The PDK used here is ASAP7 with modified .lib files: the timing, capacitance and power values were changed, while the .lef, .gds and wire RC files are unchanged. All results below are for the modified .lib, and differ from what the original PDK gives.

**src/rtl/axi4_mem_arbiter_pkg.sv**
```systemverilog
// rtl/axi4_mem_arbiter_pkg.sv - shared state encodings and AXI constants for the memory arbiter
package axi4_mem_arbiter_pkg;
  typedef enum logic [1:0] {W_IDLE = 2'd0, W_ADDR = 2'd1, W_DATA = 2'd2, W_RESP = 2'd3} wr_state_e;
  typedef enum logic [1:0] {R_IDLE = 2'd0, R_ADDR = 2'd1, R_DATA = 2'd2} rd_state_e;

  localparam logic [1:0] BURST_INCR = 2'b01;
  localparam logic [1:0] RESP_OKAY  = 2'b00;
endpackage

```
**src/rtl/axi4_mem_arbiter_rr_arb2.sv**
```systemverilog
// rtl/axi4_mem_arbiter_rr_arb2.sv - two-requester round-robin arbiter
module rr_arb2 (
  input  logic       clk_i,
  input  logic       rst_i,
  input  logic [1:0] req_i,
  input  logic       update_i,
  output logic       winner_o
);
  logic ptr_q, ptr_d;

  // The pointer only matters on a tie; a lone requester always wins.
  assign winner_o = (req_i == 2'b11) ? ptr_q : req_i[1];
  assign ptr_d    = update_i ? ~winner_o : ptr_q;

  always_ff @(posedge clk_i) begin
    if (rst_i) ptr_q <= 1'b0;
    else       ptr_q <= ptr_d;
  end
endmodule

```
**src/rtl/axi4_mem_arbiter.sv**
```systemverilog
// rtl/axi4_mem_arbiter.sv - two-master to one-slave AXI4 arbiter, independent read/write paths
module axi4_mem_arbiter
  import axi4_mem_arbiter_pkg::*;
#(
  parameter int ADDR_W = 31,
  parameter int DATA_W = 64,
  parameter int ID_W   = 4
) (
  input  logic                clock,
  input  logic                reset,
  input  logic                s0_axi4_awvalid, s1_axi4_awvalid,
  output logic                s0_axi4_awready, s1_axi4_awready,
  input  logic [ID_W-1:0]     s0_axi4_awid, s1_axi4_awid,
  input  logic [ADDR_W-1:0]   s0_axi4_awaddr, s1_axi4_awaddr,
  input  logic [7:0]          s0_axi4_awlen, s1_axi4_awlen,
  input  logic [2:0]          s0_axi4_awsize, s1_axi4_awsize,
  input  logic [1:0]          s0_axi4_awburst, s1_axi4_awburst,
  input  logic                s0_axi4_wvalid, s1_axi4_wvalid,
  output logic                s0_axi4_wready, s1_axi4_wready,
  input  logic [DATA_W-1:0]   s0_axi4_wdata, s1_axi4_wdata,
  input  logic [DATA_W/8-1:0] s0_axi4_wstrb, s1_axi4_wstrb,
  input  logic                s0_axi4_wlast, s1_axi4_wlast,
  output logic                s0_axi4_bvalid, s1_axi4_bvalid,
  input  logic                s0_axi4_bready, s1_axi4_bready,
  output logic [ID_W-1:0]     s0_axi4_bid, s1_axi4_bid,
  output logic [1:0]          s0_axi4_bresp, s1_axi4_bresp,
  input  logic                s0_axi4_arvalid, s1_axi4_arvalid,
  output logic                s0_axi4_arready, s1_axi4_arready,
  input  logic [ID_W-1:0]     s0_axi4_arid, s1_axi4_arid,
  input  logic [ADDR_W-1:0]   s0_axi4_araddr, s1_axi4_araddr,
  input  logic [7:0]          s0_axi4_arlen, s1_axi4_arlen,
  input  logic [2:0]          s0_axi4_arsize, s1_axi4_arsize,
  input  logic [1:0]          s0_axi4_arburst, s1_axi4_arburst,
  output logic                s0_axi4_rvalid, s1_axi4_rvalid,
  input  logic                s0_axi4_rready, s1_axi4_rready,
  output logic [ID_W-1:0]     s0_axi4_rid, s1_axi4_rid,
  output logic [DATA_W-1:0]   s0_axi4_rdata, s1_axi4_rdata,
  output logic [1:0]          s0_axi4_rresp, s1_axi4_rresp,
  output logic                s0_axi4_rlast, s1_axi4_rlast,
  output logic                m_axi4_awvalid,
  input  logic                m_axi4_awready,
  output logic [ID_W-1:0]     m_axi4_awid,
  output logic [ADDR_W-1:0]   m_axi4_awaddr,
  output logic [7:0]          m_axi4_awlen,
  output logic [2:0]          m_axi4_awsize,
  output logic [1:0]          m_axi4_awburst,
  output logic                m_axi4_wvalid,
  input  logic                m_axi4_wready,
  output logic [DATA_W-1:0]   m_axi4_wdata,
  output logic [DATA_W/8-1:0] m_axi4_wstrb,
  output logic                m_axi4_wlast,
  input  logic                m_axi4_bvalid,
  output logic                m_axi4_bready,
  input  logic [ID_W-1:0]     m_axi4_bid,
  input  logic [1:0]          m_axi4_bresp,
  output logic                m_axi4_arvalid,
  input  logic                m_axi4_arready,
  output logic [ID_W-1:0]     m_axi4_arid,
  output logic [ADDR_W-1:0]   m_axi4_araddr,
  output logic [7:0]          m_axi4_arlen,
  output logic [2:0]          m_axi4_arsize,
  output logic [1:0]          m_axi4_arburst,
  input  logic                m_axi4_rvalid,
  output logic                m_axi4_rready,
  input  logic [ID_W-1:0]     m_axi4_rid,
  input  logic [DATA_W-1:0]   m_axi4_rdata,
  input  logic [1:0]          m_axi4_rresp,
  input  logic                m_axi4_rlast,
  output logic                wr_owner,
  output logic                rd_owner,
  output logic                wr_busy,
  output logic                rd_busy
);
  wr_state_e wr_q;
  rd_state_e rd_q;
  logic      wr_own_q, rd_own_q;
  logic      wr_win, rd_win, wr_grant, rd_grant;
  logic      wo, ro, w_addr, w_data, w_resp, r_addr, r_data;

  assign wr_grant = (wr_q == W_IDLE) && (s0_axi4_awvalid || s1_axi4_awvalid);
  assign rd_grant = (rd_q == R_IDLE) && (s0_axi4_arvalid || s1_axi4_arvalid);

  rr_arb2 u_wr_arb (.clk_i(clock), .rst_i(reset), .req_i({s1_axi4_awvalid, s0_axi4_awvalid}),
                    .update_i(wr_grant), .winner_o(wr_win));
  rr_arb2 u_rd_arb (.clk_i(clock), .rst_i(reset), .req_i({s1_axi4_arvalid, s0_axi4_arvalid}),
                    .update_i(rd_grant), .winner_o(rd_win));

  always_ff @(posedge clock) begin
    if (reset) begin
      wr_q     <= W_IDLE;
      wr_own_q <= 1'b0;
    end else begin
      case (wr_q)
        W_IDLE: if (wr_grant) begin wr_own_q <= wr_win; wr_q <= W_ADDR; end
        W_ADDR: if (m_axi4_awvalid && m_axi4_awready) wr_q <= W_DATA;
        W_DATA: if (m_axi4_wvalid && m_axi4_wready && m_axi4_wlast) wr_q <= W_RESP;
        W_RESP: if (m_axi4_bvalid && m_axi4_bready) wr_q <= W_IDLE;
        default: wr_q <= W_IDLE;
      endcase
    end
  end

  always_ff @(posedge clock) begin
    if (reset) begin
      rd_q     <= R_IDLE;
      rd_own_q <= 1'b0;
    end else begin
      case (rd_q)
        R_IDLE: if (rd_grant) begin rd_own_q <= rd_win; rd_q <= R_ADDR; end
        R_ADDR: if (m_axi4_arvalid && m_axi4_arready) rd_q <= R_DATA;
        R_DATA: if (m_axi4_rvalid && m_axi4_rready && m_axi4_rlast) rd_q <= R_IDLE;
        default: rd_q <= R_IDLE;
      endcase
    end
  end

  assign wo = wr_own_q;
  assign ro = rd_own_q;
  assign w_addr = (wr_q == W_ADDR);
  assign w_data = (wr_q == W_DATA);
  assign w_resp = (wr_q == W_RESP);
  assign r_addr = (rd_q == R_ADDR);
  assign r_data = (rd_q == R_DATA);

  assign wr_owner = wr_own_q;
  assign rd_owner = rd_own_q;
  assign wr_busy  = (wr_q != W_IDLE);
  assign rd_busy  = (rd_q != R_IDLE);

  // Slave-facing payload is the owner's in the matching state and zero otherwise.
  assign m_axi4_awvalid = w_addr & (wo ? s1_axi4_awvalid : s0_axi4_awvalid);
  assign m_axi4_awid    = w_addr ? (wo ? s1_axi4_awid    : s0_axi4_awid)    : '0;
  assign m_axi4_awaddr  = w_addr ? (wo ? s1_axi4_awaddr  : s0_axi4_awaddr)  : '0;
  assign m_axi4_awlen   = w_addr ? (wo ? s1_axi4_awlen   : s0_axi4_awlen)   : '0;
  assign m_axi4_awsize  = w_addr ? (wo ? s1_axi4_awsize  : s0_axi4_awsize)  : '0;
  assign m_axi4_awburst = w_addr ? (wo ? s1_axi4_awburst : s0_axi4_awburst) : '0;
  assign m_axi4_wvalid  = w_data & (wo ? s1_axi4_wvalid : s0_axi4_wvalid);
  assign m_axi4_wdata   = w_data ? (wo ? s1_axi4_wdata : s0_axi4_wdata) : '0;
  assign m_axi4_wstrb   = w_data ? (wo ? s1_axi4_wstrb : s0_axi4_wstrb) : '0;
  assign m_axi4_wlast   = w_data & (wo ? s1_axi4_wlast : s0_axi4_wlast);
  assign m_axi4_bready  = w_resp & (wo ? s1_axi4_bready : s0_axi4_bready);
  assign m_axi4_arvalid = r_addr & (ro ? s1_axi4_arvalid : s0_axi4_arvalid);
  assign m_axi4_arid    = r_addr ? (ro ? s1_axi4_arid    : s0_axi4_arid)    : '0;
  assign m_axi4_araddr  = r_addr ? (ro ? s1_axi4_araddr  : s0_axi4_araddr)  : '0;
  assign m_axi4_arlen   = r_addr ? (ro ? s1_axi4_arlen   : s0_axi4_arlen)   : '0;
  assign m_axi4_arsize  = r_addr ? (ro ? s1_axi4_arsize  : s0_axi4_arsize)  : '0;
  assign m_axi4_arburst = r_addr ? (ro ? s1_axi4_arburst : s0_axi4_arburst) : '0;
  assign m_axi4_rready  = r_data & (ro ? s1_axi4_rready : s0_axi4_rready);

  assign s0_axi4_awready = w_addr & ~wo & m_axi4_awready;
  assign s1_axi4_awready = w_addr &  wo & m_axi4_awready;
  assign s0_axi4_wready  = w_data & ~wo & m_axi4_wready;
  assign s1_axi4_wready  = w_data &  wo & m_axi4_wready;
  assign s0_axi4_bvalid  = w_resp & ~wo & m_axi4_bvalid;
  assign s1_axi4_bvalid  = w_resp &  wo & m_axi4_bvalid;
  assign s0_axi4_bid     = (w_resp & ~wo) ? m_axi4_bid   : '0;
  assign s1_axi4_bid     = (w_resp &  wo) ? m_axi4_bid   : '0;
  assign s0_axi4_bresp   = (w_resp & ~wo) ? m_axi4_bresp : '0;
  assign s1_axi4_bresp   = (w_resp &  wo) ? m_axi4_bresp : '0;

  assign s0_axi4_arready = r_addr & ~ro & m_axi4_arready;
  assign s1_axi4_arready = r_addr &  ro & m_axi4_arready;
  assign s0_axi4_rvalid  = r_data & ~ro & m_axi4_rvalid;
  assign s1_axi4_rvalid  = r_data &  ro & m_axi4_rvalid;
  assign s0_axi4_rid     = (r_data & ~ro) ? m_axi4_rid   : '0;
  assign s1_axi4_rid     = (r_data &  ro) ? m_axi4_rid   : '0;
  assign s0_axi4_rdata   = (r_data & ~ro) ? m_axi4_rdata : '0;
  assign s1_axi4_rdata   = (r_data &  ro) ? m_axi4_rdata : '0;
  assign s0_axi4_rresp   = (r_data & ~ro) ? m_axi4_rresp : '0;
  assign s1_axi4_rresp   = (r_data &  ro) ? m_axi4_rresp : '0;
  assign s0_axi4_rlast   = r_data & ~ro & m_axi4_rlast;
  assign s1_axi4_rlast   = r_data &  ro & m_axi4_rlast;
endmodule

```
**config.mk**
```make
export PLATFORM = asap7
export DESIGN_NAME = axi4_mem_arbiter
export DESIGN_NICKNAME = d
export VERILOG_FILES = /design/src/rtl/axi4_mem_arbiter_pkg.sv /design/src/rtl/axi4_mem_arbiter_rr_arb2.sv /design/src/rtl/axi4_mem_arbiter.sv
export SDC_FILE = /design/constraint.sdc
export NUM_CORES = 1
export LEC_CHECK = 0
export BUFFER_PORTS_ARGS = -buffer_cell BUFx4_ASAP7_75t_R
export CORE_AREA = 1 1 25.5 25.7
export CORNER = TC
export CTS_CLUSTER_DIAMETER = 50
export DETAILED_ROUTE_END_ITERATION = 7
export DIE_AREA = 0 0 26.5 26.7
export GPL_ROUTABILITY_DRIVEN = 0
export HOLD_SLACK_MARGIN = 12.0
export PLACE_DENSITY = 0.46
export SYNTH_ARGS = -nofsm -noshare
export SYNTH_HDL_FRONTEND = slang
export SYNTH_SLANG_ARGS = --single-unit
export TC_NLDM_LIB_FILES = /design/modified/asap7sc7p5t_AO_RVT_TT_nldm_211120.lib /design/modified/asap7sc7p5t_INVBUF_RVT_TT_nldm_220122.lib /design/modified/asap7sc7p5t_OA_RVT_TT_nldm_211120.lib /design/modified/asap7sc7p5t_SIMPLE_RVT_TT_nldm_211120.lib /design/modified/asap7sc7p5t_SEQ_RVT_TT_nldm_220123.lib
```
**constraint.sdc**
```tcl
# times in ps, capacitances in fF
create_clock -name clock -period 230 [get_ports clock]
set_clock_uncertainty 10 [all_clocks]
set_input_delay 46 -clock clock [delete_from_list [all_inputs] [get_ports clock]]
set_output_delay 46 -clock clock [all_outputs]
set_load 5 [all_outputs]
```
**asap7_excerpts/config.mk**
```make
# Some lines of asap7/config.mk
# A value set with ?= is a default, which the design's own settings replace.
export DONT_USE_CELLS          = *x1p*_ASAP7* *xp*_ASAP7*
export DONT_USE_CELLS          += SDF* ICG*
export PLACE_DENSITY ?= 0.60
export MIN_ROUTING_LAYER       ?= M2
export MIN_CLK_ROUTING_LAYER   ?= M4
export MAX_ROUTING_LAYER       ?= M7
```
**asap7_excerpts/tech.lef**
```lef
# Some lines of asap7/lef/asap7_tech_1x_201209.lef
LAYER M1
  TYPE ROUTING ;
  DIRECTION VERTICAL ;
  PITCH 0.036 ;
  WIDTH 0.018 ;
END M1
LAYER M2
  TYPE ROUTING ;
  DIRECTION HORIZONTAL ;
  WIDTH 0.018 ;
  PITCH 0.045 0.036 ;
END M2
LAYER M3
  TYPE ROUTING ;
  DIRECTION VERTICAL ;
  PITCH 0.036 ;
  WIDTH 0.018 ;
END M3
LAYER M4
  TYPE ROUTING ;
  DIRECTION HORIZONTAL ;
  PITCH 0.048 ;
  WIDTH 0.024 ;
END M4
LAYER M5
  TYPE ROUTING ;
  DIRECTION VERTICAL ;
  PITCH 0.048 ;
  WIDTH 0.024 ;
END M5
LAYER M6
  TYPE ROUTING ;
  DIRECTION HORIZONTAL ;
  PITCH 0.064 ;
  WIDTH 0.032 ;
END M6
LAYER M7
  TYPE ROUTING ;
  DIRECTION VERTICAL ;
  PITCH 0.064 ;
  WIDTH 0.032 ;
  TYPE ROUTING ;
  DIRECTION VERTICAL ;
END M7
# Some lines of asap7/lef/asap7sc7p5t_28_R_1x_220121a.lef
SITE asap7sc7p5t
  CLASS CORE ;
  SIZE 0.054 BY 0.270 ;
END asap7sc7p5t
```
**asap7_excerpts/setRC.tcl**
```tcl
# Some lines of asap7/setRC.tcl
# kohm/um and fF/um, for estimates until the routed wires are extracted.
set_layer_rc -layer M2 -resistance 4.62311E-02 -capacitance 1.84542E-01
set_layer_rc -layer M3 -resistance 3.63251E-02 -capacitance 1.53955E-01
set_layer_rc -layer M4 -resistance 2.03083E-02 -capacitance 1.89434E-01
set_layer_rc -layer M5 -resistance 1.93005E-02 -capacitance 1.71593E-01
set_layer_rc -layer M6 -resistance 1.18619E-02 -capacitance 1.76146E-01
set_layer_rc -layer M7 -resistance 1.25311E-02 -capacitance 1.47030E-01
set_wire_rc -signal -resistance 3.23151E-02 -capacitance 1.73323E-01
set_wire_rc -clock -resistance 5.13971E-02 -capacitance 1.44549E-01
```
**asap7_excerpts/modified/cells.lib**
```liberty
/* modified .lib: these are not the original PDK's values */
/* An excerpt, not the whole library; the values are the modified ones that the flow read. Cells:
   for some kinds of gate, the type with the most total area after synthesis of run 1. Some cells of
   the worst setup path after synthesis of run 1 are included. Delay tables are given for some arcs
   of that path, cut to the rows and columns near its slews and loads. Further tables are examples,
   with their first few index points only. Units and nominal conditions, the same in each file, are
   given once. Everything else is left out. */
/* /design/modified/asap7sc7p5t_AO_RVT_TT_nldm_211120.lib (modified) */
library (asap7sc7p5t_AO_RVT_TT_nldm_211120) {
  delay_model : table_lookup;
  capacitive_load_unit (1,ff);
  leakage_power_unit : "1pW";
  time_unit : "1ps";
  voltage_unit : "1V";
  nom_voltage : 0.7;
  lu_table_template (delay_template_7x7_x1) {
    variable_1 : input_net_transition;
    variable_2 : total_output_net_capacitance;
  }
  power_lut_template (power_template_7x7_x1) {
    variable_1 : input_transition_time;
    variable_2 : total_output_net_capacitance;
  }
  cell (AO22x1_ASAP7_75t_R) {
    area : 0.13122;
    leakage_power () {
      value : 140.384;
    }
    pin (Y) {
      direction : output;
      function : "(A1 * A2) + (B1 * B2)";
      timing () {
        related_pin : "A1";
        timing_sense : positive_unate;
        timing_type : combinational;
        cell_rise (delay_template_7x7_x1) {
          index_1 ("5, 10");
          index_2 ("0.72, 1.44, 2.88");
          values ( \
            "17.4377, 20.4155, 25.6162", \
            "18.4201, 21.3957, 26.5964" \
          );
        }
      }
      internal_power () {
        related_pin : "B2";
        when : "(!A1 * !A2 * B1)";
        rise_power (power_template_7x7_x1) {
          index_1 ("5, 10");
          index_2 ("0.72, 1.44, 2.88");
          values ( \
            "0.0684743, 0.0712807, 0.0739365", \
            "0.0666072, 0.0691271, 0.0718423" \
          );
        }
      }
    }
    pin (A1) {
      direction : input;
      capacitance : 0.425546;
    }
    pin (A2) {
      direction : input;
      capacitance : 0.465777;
    }
    pin (B1) {
      direction : input;
      capacitance : 0.452502;
    }
    pin (B2) {
      direction : input;
      capacitance : 0.482724;
    }
  }
}
/* /design/modified/asap7sc7p5t_INVBUF_RVT_TT_nldm_220122.lib (modified) */
library (asap7sc7p5t_INVBUF_RVT_TT_nldm_211120) {
  lu_table_template (delay_template_7x7_x1) {
    variable_1 : input_net_transition;
    variable_2 : total_output_net_capacitance;
  }
  power_lut_template (power_template_7x7_x1) {
    variable_1 : input_transition_time;
    variable_2 : total_output_net_capacitance;
  }
  cell (BUFx2_ASAP7_75t_R) {
    area : 0.0729;
    leakage_power () {
      value : 151.433;
    }
    pin (Y) {
      direction : output;
      function : "A";
      timing () {
        related_pin : "A";
        timing_sense : positive_unate;
        timing_type : combinational;
        cell_rise (delay_template_7x7_x1) {
          index_1 ("10, 20, 40");
          index_2 ("2.88, 5.76, 11.52, 23.04");
          values ( \
            "17.5564, 22.4209, 31.5118, 49.5474", \
            "20.1569, 24.9127, 34.0015, 52.0744", \
            "24.5216, 29.3271, 38.4548, 56.4812" \
          );
        }
      }
      internal_power () {
        related_pin : "A";
        rise_power (power_template_7x7_x1) {
          index_1 ("5, 10, 20");
          index_2 ("1.44, 2.88");
          values ( \
            "0.137296, 0.143862", \
            "0.134417, 0.140438", \
            "0.128423, 0.132267" \
          );
        }
      }
    }
    pin (A) {
      direction : input;
      capacitance : 0.438109;
    }
  }
  cell (INVx1_ASAP7_75t_R) {
    area : 0.04374;
    leakage_power () {
      value : 37.8575;
    }
    pin (Y) {
      direction : output;
      function : "!A";
      timing () {
        related_pin : "A";
        timing_sense : negative_unate;
        timing_type : combinational;
        cell_rise (delay_template_7x7_x1) {
          index_1 ("40, 80");
          index_2 ("2.88, 5.76, 11.52");
          values ( \
            "20.0476, 28.3729, 44.3842", \
            "27.5059, 38.5669, 55.3468" \
          );
        }
      }
    }
    pin (A) {
      direction : input;
      capacitance : 0.725316;
    }
  }
}
/* /design/modified/asap7sc7p5t_OA_RVT_TT_nldm_211120.lib (modified) */
library (asap7sc7p5t_OA_RVT_TT_nldm_211120) {
  lu_table_template (delay_template_7x7_x1) {
    variable_1 : input_net_transition;
    variable_2 : total_output_net_capacitance;
  }
  cell (OA21x2_ASAP7_75t_R) {
    area : 0.10206;
    leakage_power () {
      value : 128.032;
    }
    pin (Y) {
      direction : output;
      function : "(A1 * B) + (A2 * B)";
      timing () {
        related_pin : "A1";
        timing_sense : positive_unate;
        timing_type : combinational;
        cell_rise (delay_template_7x7_x1) {
          index_1 ("5, 10, 20");
          index_2 ("1.44, 2.88");
          values ( \
            "25.0315, 29.4081", \
            "26.8364, 31.21", \
            "30.7648, 35.072" \
          );
        }
      }
    }
    pin (A1) {
      direction : input;
      capacitance : 0.52695;
    }
    pin (A2) {
      direction : input;
      capacitance : 0.555646;
    }
    pin (B) {
      direction : input;
      capacitance : 0.544021;
    }
  }
}
/* /design/modified/asap7sc7p5t_SIMPLE_RVT_TT_nldm_211120.lib (modified) */
library (asap7sc7p5t_SIMPLE_RVT_TT_nldm_211120) {
  lu_table_template (delay_template_7x7_x1) {
    variable_1 : input_net_transition;
    variable_2 : total_output_net_capacitance;
  }
  power_lut_template (power_template_7x7_x1) {
    variable_1 : input_transition_time;
    variable_2 : total_output_net_capacitance;
  }
  cell (AND2x2_ASAP7_75t_R) {
    area : 0.08748;
    leakage_power () {
      value : 190.228;
    }
    pin (Y) {
      direction : output;
      function : "(A * B)";
      internal_power () {
        related_pin : "B";
        rise_power (power_template_7x7_x1) {
          index_1 ("5, 10, 20");
          index_2 ("1.44, 2.88, 5.76");
          values ( \
            "0.190856, 0.199496, 0.208344", \
            "0.187169, 0.195715, 0.204765", \
            "0.180529, 0.185489, 0.193381" \
          );
        }
      }
    }
    pin (A) {
      direction : input;
      capacitance : 0.526825;
    }
    pin (B) {
      direction : input;
      capacitance : 0.573691;
    }
  }
  cell (AND3x1_ASAP7_75t_R) {
    area : 0.08748;
    pin (Y) {
      direction : output;
      function : "(A * B * C)";
      timing () {
        related_pin : "A";
        timing_sense : positive_unate;
        timing_type : combinational;
        cell_rise (delay_template_7x7_x1) {
          index_1 ("10, 20, 40, 80");
          index_2 ("2.88, 5.76, 11.52");
          values ( \
            "30.0807, 40.7376, 61.3058", \
            "32.6178, 43.2528, 63.8526", \
            "37.1776, 47.8315, 68.3975", \
            "43.1628, 54.0288, 74.8666" \
          );
        }
      }
    }
    pin (A) {
      direction : input;
      capacitance : 0.642833;
    }
    pin (B) {
      direction : input;
      capacitance : 0.602786;
    }
    pin (C) {
      direction : input;
      capacitance : 0.601996;
    }
  }
  cell (NAND2x1_ASAP7_75t_R) {
    area : 0.08748;
    leakage_power () {
      value : 55.6537;
    }
    pin (Y) {
      direction : output;
      function : "(!A) + (!B)";
      timing () {
        related_pin : "A";
        timing_sense : negative_unate;
        timing_type : combinational;
        cell_rise (delay_template_7x7_x1) {
          index_1 ("5, 10, 20");
          index_2 ("0.72, 1.44, 2.88");
          values ( \
            "7.99037, 10.2728, 14.7246", \
            "9.31123, 11.6686, 16.1055", \
            "12.128, 14.441, 18.9328" \
          );
        }
      }
    }
    pin (A) {
      direction : input;
      capacitance : 1.11891;
    }
    pin (B) {
      direction : input;
      capacitance : 1.11907;
    }
  }
  cell (NOR2x1_ASAP7_75t_R) {
    area : 0.08748;
    leakage_power () {
      value : 49.2377;
    }
    pin (Y) {
      direction : output;
      function : "(!A * !B)";
      timing () {
        related_pin : "A";
        timing_sense : negative_unate;
        timing_type : combinational;
        cell_rise (delay_template_7x7_x1) {
          index_1 ("5, 10");
          index_2 ("0.72, 1.44");
          values ( \
            "7.12204, 9.27502", \
            "8.27587, 10.4459" \
          );
        }
      }
    }
    pin (A) {
      direction : input;
      capacitance : 1.1816;
    }
    pin (B) {
      direction : input;
      capacitance : 1.20027;
    }
  }
  cell (OR2x2_ASAP7_75t_R) {
    area : 0.08748;
    leakage_power () {
      value : 162.201;
    }
    pin (Y) {
      direction : output;
      function : "(A) + (B)";
      timing () {
        related_pin : "A";
        timing_sense : positive_unate;
        timing_type : combinational;
        cell_rise (delay_template_7x7_x1) {
          index_1 ("5, 10, 20");
          index_2 ("1.44, 2.88");
          values ( \
            "21.6805, 25.6338", \
            "23.7478, 27.7197", \
            "27.6936, 31.6143" \
          );
        }
      }
    }
    pin (A) {
      direction : input;
      capacitance : 0.542187;
    }
    pin (B) {
      direction : input;
      capacitance : 0.557217;
    }
  }
}
/* /design/modified/asap7sc7p5t_SEQ_RVT_TT_nldm_220123.lib (modified) */
library (asap7sc7p5t_SEQ_RVT_TT_nldm_220123) {
  lu_table_template (delay_template_7x7) {
    variable_1 : input_net_transition;
    variable_2 : total_output_net_capacitance;
  }
  cell (DFFHQNx1_ASAP7_75t_R) {
    area : 0.2916;
    leakage_power () {
      value : 199.871;
    }
    pin (QN) {
      direction : output;
      function : "IQN";
      timing () {
        related_pin : "CLK";
        timing_sense : non_unate;
        timing_type : rising_edge;
        cell_fall (delay_template_7x7) {
          index_1 ("5, 10");
          index_2 ("2.88, 5.76");
          values ( \
            "73.6811, 89.214", \
            "75.8539, 91.3873" \
          );
        }
      }
    }
    pin (CLK) {
      direction : input;
      capacitance : 0.417768;
    }
    pin (D) {
      direction : input;
      capacitance : 0.491763;
    }
    ff (IQN,IQNN) {
      clocked_on : "CLK";
      next_state : "!D";
    }
  }
}
```
# results with the modified .lib
**Yosys cells after proc, flatten, opt, wreduce, memory -nomap -nowiden**

Cells that the tools add are included.

- Logic and storage cells: 122
- Bits in registers: 8
- Bits of input ports: 432

- Bitwise operators: 32
- Eq/ne operators: 14
- Multiplexer cells: 51
- Reduce and logical (&&, ||, !) cells: 19

Operators by type and width:

| cell | count |
|---|---|
| $mux 64 | 4 |
| $mux 31 | 4 |
| $mux 8 | 6 |
| $mux 4 | 8 |
| $mux 2 | 15 |
| $and 1x1->1 | 28 |
| $ne 2x1->1 const B | 7 |
| $mux 3 | 4 |
| $eq 2x2->1 const B | 5 |
| $logic_and 1x1->1 | 9 |
| $mux 1 | 8 |
| $pmux 2 s4 | 1 |
| $pmux 2 s3 | 1 |
| $eq 2x1->1 const B | 2 |
| $logic_not 2->1 | 2 |
| $not 1->1 | 4 |
| $reduce_and 2->1 | 2 |
| $reduce_and 4->1 | 1 |
| $reduce_bool 2->1 | 2 |
| $reduce_and 3->1 | 1 |
| $logic_or 1x1->1 | 2 |

**Longest topological paths before layout**

Gate-level depths: netlist of run 1.

- Depth in word-level cells: 6
- Depth in mapped cells: 6

**By module**

From an unflattened synthesis of run 1, not the netlist that was laid out.

- Cell total of the unflattened synthesis: 625
- Area total of the unflattened synthesis: 60.522 um2

Modules (own cells, without submodules):

| module | cells an instance | instances | seq. area each (um2) | area an instance (um2) |
|---|---|---|---|---|
| axi4_mem_arbiter | 613 | 1 | 1.750 | 58.801 |
| rr_arb2 | 6 | 2 | 0.292 | 0.860 |

**Worst setup path before layout of run 1**

OpenSTA, ideal clock, no wires.

- Path type: reg2out
- From: reg wr_own_q, in the netlist wr_owner
- To: out s1_axi4_bid[0]
- Arrival: 201.1 ps
- Slack: -27.1 ps
- Stages on the path, launching flop included: 5
- Path buffers: 2
- Cells stage by stage: DFFHQNx1 > INVx1 > BUFx2 > BUFx2 > AND3x1

- Word-level cells in the longest chain between the ends: 2

Ends and longest elaborated chain:

| what | RTL line | source |
|---|---|---|
| from (decl) | axi4_mem_arbiter.sv:76 | `logic wr_own_q, rd_own_q;` |
| from (signal assigned) | axi4_mem_arbiter.sv:91 | `wr_own_q <= 1'b0;` |
| from (signal assigned) | axi4_mem_arbiter.sv:94 | `W_IDLE: if (wr_grant) begin wr_own_q <= wr_win; wr_q <= W_ADDR; end` |
| $and 1x1->1 | axi4_mem_arbiter.sv:157 | `assign s1_axi4_bid = (w_resp & wo) ? m_axi4_bid : '0;` |
| $mux 4 | axi4_mem_arbiter.sv:157 |  |
| to (decl) | axi4_mem_arbiter.sv:25 | `output logic [ID_W-1:0] s0_axi4_bid, s1_axi4_bid,` |

No other way between the ends.

**Worst setup path after layout of run 1**

- From: reg wr_own_q, in the netlist wr_owner
- To: out m_axi4_wdata[21]

- Word-level cells in the longest chain between the ends: 2

Ends and longest elaborated chain:

| what | RTL line | source |
|---|---|---|
| $mux 64 (2 in series) | axi4_mem_arbiter.sv:138 | `assign m_axi4_wdata = w_data ? (wo ? s1_axi4_wdata : s0_axi4_wdata) : '0;` |
| to (decl) | axi4_mem_arbiter.sv:49 | `output logic [DATA_W-1:0] m_axi4_wdata,` |

No other way between the ends.

**Use of the excerpt's cells after synthesis of run 1**

Cells by type:

| library cell | count | area (um2) |
|---|---|---|
| AND2x2 | 307 | 26.856 |
| AO22x1 | 98 | 12.860 |
| BUFx2 | 68 | 4.957 |
| DFFHQNx1 | 8 | 2.333 |
| AND3x1 | 26 | 2.274 |
| NAND2x1 | 7 | 0.612 |
| OA21x2 | 5 | 0.510 |
| INVx1 | 8 | 0.350 |
| OR2x2 | 3 | 0.262 |
| NOR2x1 | 2 | 0.175 |
| other types (14) | 101 | 9.696 |
| all cells | 633 | 60.886 |

**Cell delays on the worst setup path before layout of run 1**

OpenSTA, ideal clock, no wires.

- Path type: reg2out
- Launch clock arrival: 0.0 ps

Arcs:

| library cell | timing arc | edge in and out | input transition (ps) | load (fF) | arc delay (ps) | arrival at the output (ps) |
|---|---|---|---|---|---|---|
| DFFHQNx1 | CLK->QN | rise->fall | 0.0 | 3.23 | 73.4 | 73.4 |
| INVx1 | A->Y | fall->rise | 46.5 | 3.94 | 24.5 | 97.9 |
| BUFx2 | A->Y | rise->rise | 31.1 | 4.68 | 25.6 | 123.4 |
| BUFx2 | A->Y | rise->rise | 19.5 | 10.77 | 32.7 | 156.1 |
| AND3x1 | A->Y | rise->rise | 39.9 | 5.00 | 45.0 | 201.1 |

- Arrival: 201.1 ps
- Required time: 174.0 ps
- Slack: -27.1 ps

# results with the modified .lib
==> summary.md, run 1 <==
| Metric | Value |
|---|---|
| Final Hold Viols | 0 |
| CTS clk-pin slew, worst paths | 9 ps |
| Top-count cell post-synth | AND2x2 |
| Drt via density | 5.96 |
| Register bit total from synthesis | 8 |
| Seq/Total Area, Yosys | 3.83% |
| Worst-margin pin slew | 53.2 ps |
| Die span in x | 26.5 microns |
| Avg Inst Size Synth | 0.0962 sq um |
| Routed Antenna Nets | 0 |
| Final worst slack | -72.6 ps |
| Ys flop type | DFFHQNx1 |
| Die area | 708 sq um |
| Slew Limit Fails | 0 |
| Starting Density | 10.1% |
| Status | finished with violations |
| Final wirelength | 4520 microns |
| Largest net degree at the start of global routing | 28 |
| Total Power | 1280 uW |
| Hold crit path type | in2reg |
| Pre-CTS setup slack | -43.4 ps |
| RR Startpoint | wr_owner |
| Leak pwr | 0.263 uW |
| Achievable Freq | 3.30 GHz |
| Initial detailed-routing violation count | 110 |
| Cells after DPL | 1590 |
| RSZ-0062 raised after global routing | true |
| Routed length per instance | 2.82 microns |
| Synth area leader | AND2x2 |
| First-pass GRT wire length | 6290 microns |
| Via count | 9537 |
| R2R depth | 8 |
| CTS tree | built |
| Post-Synthesis Net Count | 1065 |
| Hold Path Cell Cnt | 2 |
| Post-synth cell types | 24 |
| MaxCap Viol Count | 0 |
| Rows | 91 |
| Commonest cells in the synthesized netlist | AND2x2, AO22x1, AO21x1 |
| Area growth, synth to finish | 163% |
| N_diodes | 0 |
| Min-Delay Startpoint | reset |
| Critical path peak fanout | 21 |
| Hold Slack | 15.6 ps |
| Internal reg-to-reg setup slack | -19 ps |
| Area share of the largest cell type after synthesis | 44.1% |
| Worst Hold End | rd_q[1] |
| Filler cells | 2736 |
| GRT Util Overall | 7.30% |
| Clock root buffer | BUFx8 |
| Dpl hpwl | 4110 microns |
| Area of the multi-input gates | 58.1 sq um |
| Critical path type | reg2out |
| Clock Latency Late Sink | 33 ps |
| Count of hold-fix buffers inserted at cts | 0 |
| Router iterations before antenna repair | 4 |
| Mapped Area | 60.9 sq um |
| PwrDens | 7960 nW/um^2 |
| Setup_tns | -18901 ps |
| Final nets | 1850 |
| CTS buffer count | 3 |
| Synth Warn # | 1 |
| Relative slew margins | 83.4% |
| H-tree depth | 1 |
| GRT Residual Overflow | 0 |
| Final Non-Filler Cells | 1599 |
| Data arrival time of the critical path | 247 ps |
| Min Tclk post-route | 303 ps |
| Clock sinks | 8 |
| Peak VDD IR | 0.00199 V |
| Reg-to-Reg End | wr_q[0] |
| Core Area | 601 sq um |
| Vias in the first global route | 9894 |
| Failing checks | negative setup slack |
| Drc violations | 0 |
| Fraction of final layout cells sized beyond drive strength 1 | 88.3% |
| Worst endpoint required time | 174 ps |
| Synth top area cells | AND2x2, AO22x1, AO21x1 |
| Die Y | 26.7 microns |
| CP startpoint kind | flop |
| # IOs | 774 |
| PortBufs | 773 |
| Final number of setup-violating endpoints | 343 |
| Period utilization | 132% |
| Async SR Flop Fraction | 0% |
| Crit. End Element | primary output |
| Storage cell area | 2.36 sq um |
| Syn Inst Count | 633 |
| Clock buffer depth | 2 |
how the worst max path moves through the flow:
stage                         from                to  slack [ps]  cells past startpoint
after floorplan            rd_q[1]  s1_axi4_rdata[0]         -11                      6
after global placement    wr_owner  m_axi4_wdata[40]         -42                      7
after detailed placement  wr_owner  m_axi4_wdata[40]         -43                      7
after CTS                 wr_owner  m_axi4_wdata[60]         -74                      6
after global routing      wr_owner  m_axi4_wdata[60]         -79                      6
final                     wr_owner  m_axi4_wdata[21]         -73                      6
critical path, stage by stage, from the launching register on:
cell and delay (ps):
DFFHQNx3 82, BUFx6f 25, BUFx12f 17, AND2x2 22, AO21x1 20, AND2x4 16, BUFx4 23
cells in the final DEF, fill, tap and decap left out:
cell      count
BUFx6f      104
NAND2x1       7
AOI21x1       4
OR3x1         1
AND3x2        7
BUFx2         1
AOI211x1      2
BUFx8         3
AND2x4       66
OA21x2        5
INVx4         1
AO32x1        2
OAI21x1       2
AO21x2        1
OA211x2       1
AO22x2       60
AND3x4        5
AO221x2       1
INVx3         1
DFFHQNx1      7
INVx1         7
AO21x1       78
BUFx4       695
OR2x2         3
BUFx4f        6
AND2x2      241
OR2x4         1
NOR2x1        2
AND3x1       14
AND4x1        2
AO31x2        1
BUFx3        32
AO22x1       38
DFFHQNx3      1
BUFx12f      15
cell families (layout without fill, tap and decap cells):
logic type,Yosys count,in the layout,synth area share [%]
flip-flops,8,8,3.83
buffers and inverters,81,865,9.67
AND/OR/NAND/NOR,349,349,50.2
AO/OA/AOI/OAI,195,195,36.3
stage by stage:
stage               utilization (%)  cell area (sq um)
floorplan                         -               66.6
global route                   26.7                160
detailed placement             25.4                153
finish                         26.7                160
CTS                            26.4                159
global placement               25.4                153
report_power, final:
part	internal [uW]	switching (uW)
clock	38.2	17.4
combinational	606	575
sequential	35.2	4.90
timing repair:
action                                  CTS  global route
pin swaps                                16            45
setup buffers                             1             1
cloned                                    2             1
gates resized for setup                 181            29
endpoints found under the setup margin  343           343
per-layer routing:
metal / up-vias / routed length [microns] / global-route usage, %
M1: 3719 / - / -
M2: 4446 / 1420 / 13.1
M3: 946 / 1710 / 12.3
M4: 424 / 784 / 6.03
M5: 2 / 593 / 5.21
M6: 0 / 0 / 0
M7: - / 0 / 0
sequential cells by signal (all words and copies together), names as in the netlist:
register and count:
rd_q 2, wr_owner 1, rd_owner 1, u_wr_arb.ptr_q 1, wr_q 2, u_rd_arb.ptr_q 1
final cells by class:
type                            instances  share of cell area, %
Inverter                                9                  0.291
Sequential cell                         8                   1.47
Tap cell                              182                   3.31
Clock buffer                            4                  0.373
Multi-Input combinational cell        544                   36.2
Timing Repair Buffer                  852                   58.3
Power figures use the tool's default switching activity.
==> inputs of run 2 (changes only) <==
Clock period 230 ps to 260 ps, I/O delays scaled along.
# results with the modified .lib
==> summary.md, run 2 (synthesis gave the netlist of run 1 again) <==
| Metric | Value |
|---|---|
| Relative slew margins | 83.3% |
| Clock Latency Late Sink | 34 ps |
| Total Power | 1290 uW |
| Die Y | 26.7 microns |
| Wire length on M4 | 787 microns |
| Most common cell on crit path | BUFx6f |
| Largest delay contributor family on the critical path | flip-flops |
| MaxCap Viol Count | 0 |
| Router iterations before antenna repair | 4 |
| Critical path type | reg2out |
| Final number of setup-violating endpoints | 340 |
| # IOs | 774 |
| Crit. End Element | primary output |
| Count of hold-fix buffers inserted at cts | 0 |
| Data arrival time of the critical path | 254 ps |
| Drc violations | 0 |
| Hold crit path type | in2reg |
| Vias in the first global route | 9723 |
| Peak VDD IR | 0.00129 V |
| Initial detailed-routing violation count | 109 |
| Worst endpoint required time | 198 ps |
| Cells after DPL | 1574 |
| Clock buffer depth | 2 |
| Biggest regs | rd_q x2, wr_q x2 |
| Final Non-Filler Cells | 1687 |
| Leak pwr | 0.370 uW |
| Rows | 91 |
| Hold Slack | 20.9 ps |
| CP startpoint kind | flop |
| Routed M2 length | 1780 microns |
| M2 usage | 14.8% |
| CTS tree | built |
| First-pass GRT wire length | 6570 microns |
| Status | finished with violations |
| Via count | 10574 |
| Routed Antenna Nets | 0 |
| Clock root buffer | BUFx8 |
| Die span in x | 26.5 microns |
| Worst-margin pin slew | 53.3 ps |
| Min Tclk post-route | 316 ps |
| Fraction of final layout cells sized beyond drive strength 1 | 90.6% |
| Commonest non-fill, non-tap cell in the layout | BUFx4 |
| Starting Density | 10.1% |
| Area growth, synth to finish | 217% |
| Critical path peak fanout | 12 |
| Achievable Freq | 3.16 GHz |
| CP bufs+invs | 5 |
| GRT Util Overall | 7.81% |
| Period utilization | 122% |
| Final worst slack | -56.2 ps |
| DR WL M3 | 2180 microns |
| GR Layer Usage M3 | 12.9% |
| CTS buffer count | 3 |
| Clock sinks | 8 |
| GRT busiest layer | M2 |
| GRT Residual Overflow | 0 |
| Die area | 708 sq um |
| H-tree depth | 1 |
| Core Area | 601 sq um |
| CTS clk-pin slew, worst paths | 9 ps |
| Largest net degree at the start of global routing | 47 |
| Final Hold Viols | 0 |
| Routed length per instance | 3.22 microns |
| Drt via density | 6.27 |
| Crit-path cells | BUFx6f -> BUFx6f -> BUFx6f -> BUFx12f -> AND2x2 -> AO21x1 -> AND2x2 -> BUFx6f |
| PwrDens | 6680 nW/um^2 |
| Slowest cell on the critical path | DFFHQNx3 |
| Final wirelength | 5440 microns |
| RSZ-0062 raised after global routing | true |
| M4 track demand over resource | 5.79% |
| Failing checks | negative setup slack |
| Critical Path Max Stage Delay | 85 ps |
| Commonest non-fill, non-tap cells in the layout | BUFx4, BUFx6f, AND2x2 |
| Slew Limit Fails | 0 |
| Final nets | 1938 |
| PortBufs | 773 |
| N_diodes | 0 |
| Dpl hpwl | 4410 microns |
## run 2: metal layers
metal	up-vias	part of all wire, %
M1	3895	-
M4	423	14
M5	6	13
M2	5186	33
M7	-	0
M3	1062	40
M6	2	0.074
## run 2: layout make-up
type	count	area (sq um)
Tap cell	182	5.31
Fill cell	2653	408
Clock buffer	4	0.598
Inverter	9	0.496
Multi-Input combinational cell	544	62.5
Timing Repair Buffer	940	122
Sequential cell	8	2.36
## run 2: what timing repair did
item,in CTS,in global routing
pin swaps,13,62
hold endpoints to repair,0,0
gates cloned,2,40
gates resized for setup,106,997
setup buffers,0,74
endpoints found under the setup margin,341,341
## run 2: path summary, 6_finish.rpt
kind | from | endpoint | cells after the start | slack [ps]
hold / removal | reset | rd_q[1] | 2 | 21
setup reg to reg | wr_owner | wr_q[0] | 10 | -41
setup / recovery | wr_owner | m_axi4_wstrb[3] | 8 | -56
hold reg to reg | u_rd_arb.ptr_q | u_rd_arb.ptr_q | 2 | 83
## run 2: through the flow
stage                     util (%)  instance area [sq um]  setup slack, ps  TNS [ps]
after floorplan                  -                   60.9          -0.0695    -0.695
after global placement        24.4                    146            -37.1     -2555
after detailed placement      24.4                    146            -36.8     -2573
after CTS                     25.0                    150            -58.4    -14257
after global routing          32.1                    193            -62.2    -14585
final                         32.1                    193            -56.2    -12374
## run 2: power breakdown
part	internal (uW)	total, uW	switching (uW)
clock	33.8	50.1	16.3
sequential	31.1	35.3	4.20
combinational	647	1200	557
==> inputs of run 3 (changes only) <==
Settings changed: SYNTH_HIERARCHICAL from default to 1, SYNTH_MINIMUM_KEEP_SIZE from default to 0.
# results with the modified .lib
==> summary.md, run 3 <==
| Metric | Value |
|---|---|
| Avg Inst Size Synth | 0.0968 sq um |
| M4 track demand over resource | 6.59% |
| Final number of setup-violating endpoints | 338 |
| Pre-CTS setup slack | -13.7 ps |
| Routed Antenna Nets | 0 |
| Largest delay contributor family on the critical path | buffers and inverters |
| Final worst slack | -38.5 ps |
| Clock buffer depth | 2 |
| Die Y | 26.7 microns |
| Clock Latency Late Sink | 33 ps |
| Slowest cell on the critical path | DFFHQNx1 |
| Internal reg-to-reg setup slack | 8 ps |
| Dpl hpwl | 4190 microns |
| PortBufs | 773 |
| Largest family of logic cells by synthesized area | simple AND/OR/NAND/NOR gates |
| GRT busiest layer | M3 |
| Post-synthesis compound-gate area fraction | 35.6% |
| Final nets | 1889 |
| RSZ-0062 raised after global routing | true |
| Data arrival time of the critical path | 236 ps |
| Peak VDD IR | 0.00121 V |
| Final core occ | 30.6% |
| Worst-margin pin slew | 42.3 ps |
| Drt via density | 6.14 |
| Seq/Total Area, Yosys | 3.85% |
| Failing checks | negative setup slack |
| CTS clk-pin slew, worst paths | 9 ps |
| Final wirelength | 4920 microns |
| Leak pwr | 0.343 uW |
| Clock sinks | 8 |
| N_diodes | 0 |
| Period utilization | 115% |
| M2 usage | 13.2% |
| Commonest non-fill, non-tap cell in the layout | BUFx4 |
| Register bit total from synthesis | 8 |
| Clock root buffer | BUFx8 |
| Area share of the largest cell type after synthesis | 45.8% |
| Synth area leader | AND2x2 |
| Min Tclk post-route | 298 ps |
| Storage cell area | 2.35 sq um |
| H-tree depth | 1 |
| GR Layer Usage M3 | 13.7% |
| Initial detailed-routing violation count | 105 |
| Fraction of final layout cells sized beyond drive strength 1 | 89.4% |
| Most common cell on crit path | BUFx3 |
| PwrDens | 6190 nW/um^2 |
| Synth Warn # | 34 |
| Adder-cell share of the synthesized area | 0% |
| CP bufs+invs | 6 |
| Biggest regs | rd_q x2, wr_q x2 |
| Router iterations before antenna repair | 4 |
| Filler cells | 2646 |
| Synth top area cells | AND2x2, AO22x1, AO21x1 |
| Slew Limit Fails | 0 |
| Rows | 91 |
| Crit. End Element | primary output |
| Area growth, synth to finish | 204% |
| Hold crit path type | in2reg |
| Via count | 10061 |
| XOR/XNOR share of the synthesized area | 0% |
| Starting Density | 10.1% |
| Worst endpoint required time | 198 ps |
| CTS tree | built |
| CP startpoint kind | flop |
| Critical Path Max Stage Delay | 62 ps |
| Vias in the first global route | 10084 |
| Async SR Flop Fraction | 0% |
| Commonest non-fill, non-tap cells in the layout | BUFx4, BUFx6f, AND2x2 |
| Drc violations | 0 |
| Achievable Freq | 3.35 GHz |
| Routed length per instance | 3.00 microns |
| # IOs | 774 |
| Core Area | 601 sq um |
| Critical path peak fanout | 8 |
| Crit-path cells | BUFx3 -> INVx2 -> AND3x1 -> BUFx6f -> BUFx3 -> BUFx12f -> AND2x2 -> BUFx4 |
| Syn Inst Count | 625 |
| Top-count cell post-synth | AND2x2 |
| Post-synth cell types | 21 |
| Relative slew margins | 86.8% |
| Post-synthesis simple-gate area fraction | 50.6% |
| Area of the multi-input gates | 62.5 sq um |
| Post-Synthesis Net Count | 1057 |
| Final Hold Viols | 0 |
| CTS buffer count | 3 |
| Critical path type | reg2out |
| GRT Residual Overflow | 0 |
| MaxCap Viol Count | 0 |
| Mapped Area | 60.5 sq um |
| Status | finished with violations |
| Ys flop type | DFFHQNx1 |
| Die area | 708 sq um |
| Commonest cells in the synthesized netlist | AND2x2, AO22x1, AO21x1 |
| Largest net degree at the start of global routing | 27 |
| First-pass GRT wire length | 6540 microns |
| GRT Util Overall | 7.66% |
| Die span in x | 26.5 microns |
| Count of hold-fix buffers inserted at cts | 0 |
-- run 3: cell count changes in the layout (fill, tap and decap cells not counted), moves of 3 or more --
cell / previous run / this run
AOI221x1: 0 / 3
AND2x4: 135 / 152
BUFx12f: 66 / 47
BUFx6f: 353 / 316
BUFx4: 442 / 469
BUFx3: 46 / 34
AO22x2: 89 / 64
OR2x2: 3 / 0
AND2x2: 172 / 167
NAND2x1: 7 / 11
AND3x1: 21 / 6
OA211x2: 1 / 4
AO22x1: 9 / 35
-- run 3: path summary, 6_finish.rpt --
path / end / start / cells past startpoint
setup / recovery: s0_axi4_rdata[55] / rd_q[1] / 8
hold / removal: rd_q[1] / reset / 2
setup reg to reg: wr_q[0] / wr_owner / 7
hold reg to reg: u_rd_arb/ptr_q / u_rd_arb/ptr_q / 1
-- run 3: stage by stage --
step	area [sq um]	hold WS (ps)	total power [uW]	std cells	setup TNS, ps
2_1_floorplan	60.5	33.1	520	625	-39.4
5_1_grt	184	22.8	1180	1638	-12134
3_3_place_gp	147	60.6	888	1578	-422
3_5_place_dp	147	60.1	888	1578	-565
4_1_cts	165	22.2	1070	1605	-9919
6_report	184	22.5	1140	1638	-9362
-- run 3: repair_timing --
action,CTS,global route
gates cloned,11,16
setup endpoints to repair,340,340
setup buffers,12,22
pin swaps,26,21
resized for setup,482,481
-- run 3: area by class of cell --
class                      instances  share of cell area (%)
timing repair buffer             895                    61.2
tap                              182                    2.89
clock buffer                       4                   0.325
multi-input combinational        538                    34.0
sequential                         8                    1.28
inverter                          11                   0.309
-- run 3: kinds of logic (layout without fill, tap and decap cells) --
| logic type | count (synthesis) | after routing |
|---|---|---|
| AOI/OAI and AO/OA | 190 | 190 |
| buffers and inverters | 79 | 910 |
| DFF | 8 | 8 |
| and+or+nand+nor | 348 | 348 |
-- run 3: per-layer routing --
metal | vias to the layer above | wire [microns]
M7 | - | 0
M2 | 4872 | 1520
M1 | 3775 | -
M4 | 431 | 823
M5 | 4 | 572
M3 | 979 | 2000
M6 | 0 | 1
-- run 3: report_power, final --
group	internal (uW)	leakage, uW	switching (uW)	total (uW)
Sequential	30.5	0.00162	3.01	33.5
Clock	33.8	0.000871	15.5	49.3
Combinational	560	0.341	494	1060
Total	625	0.343	513	1140
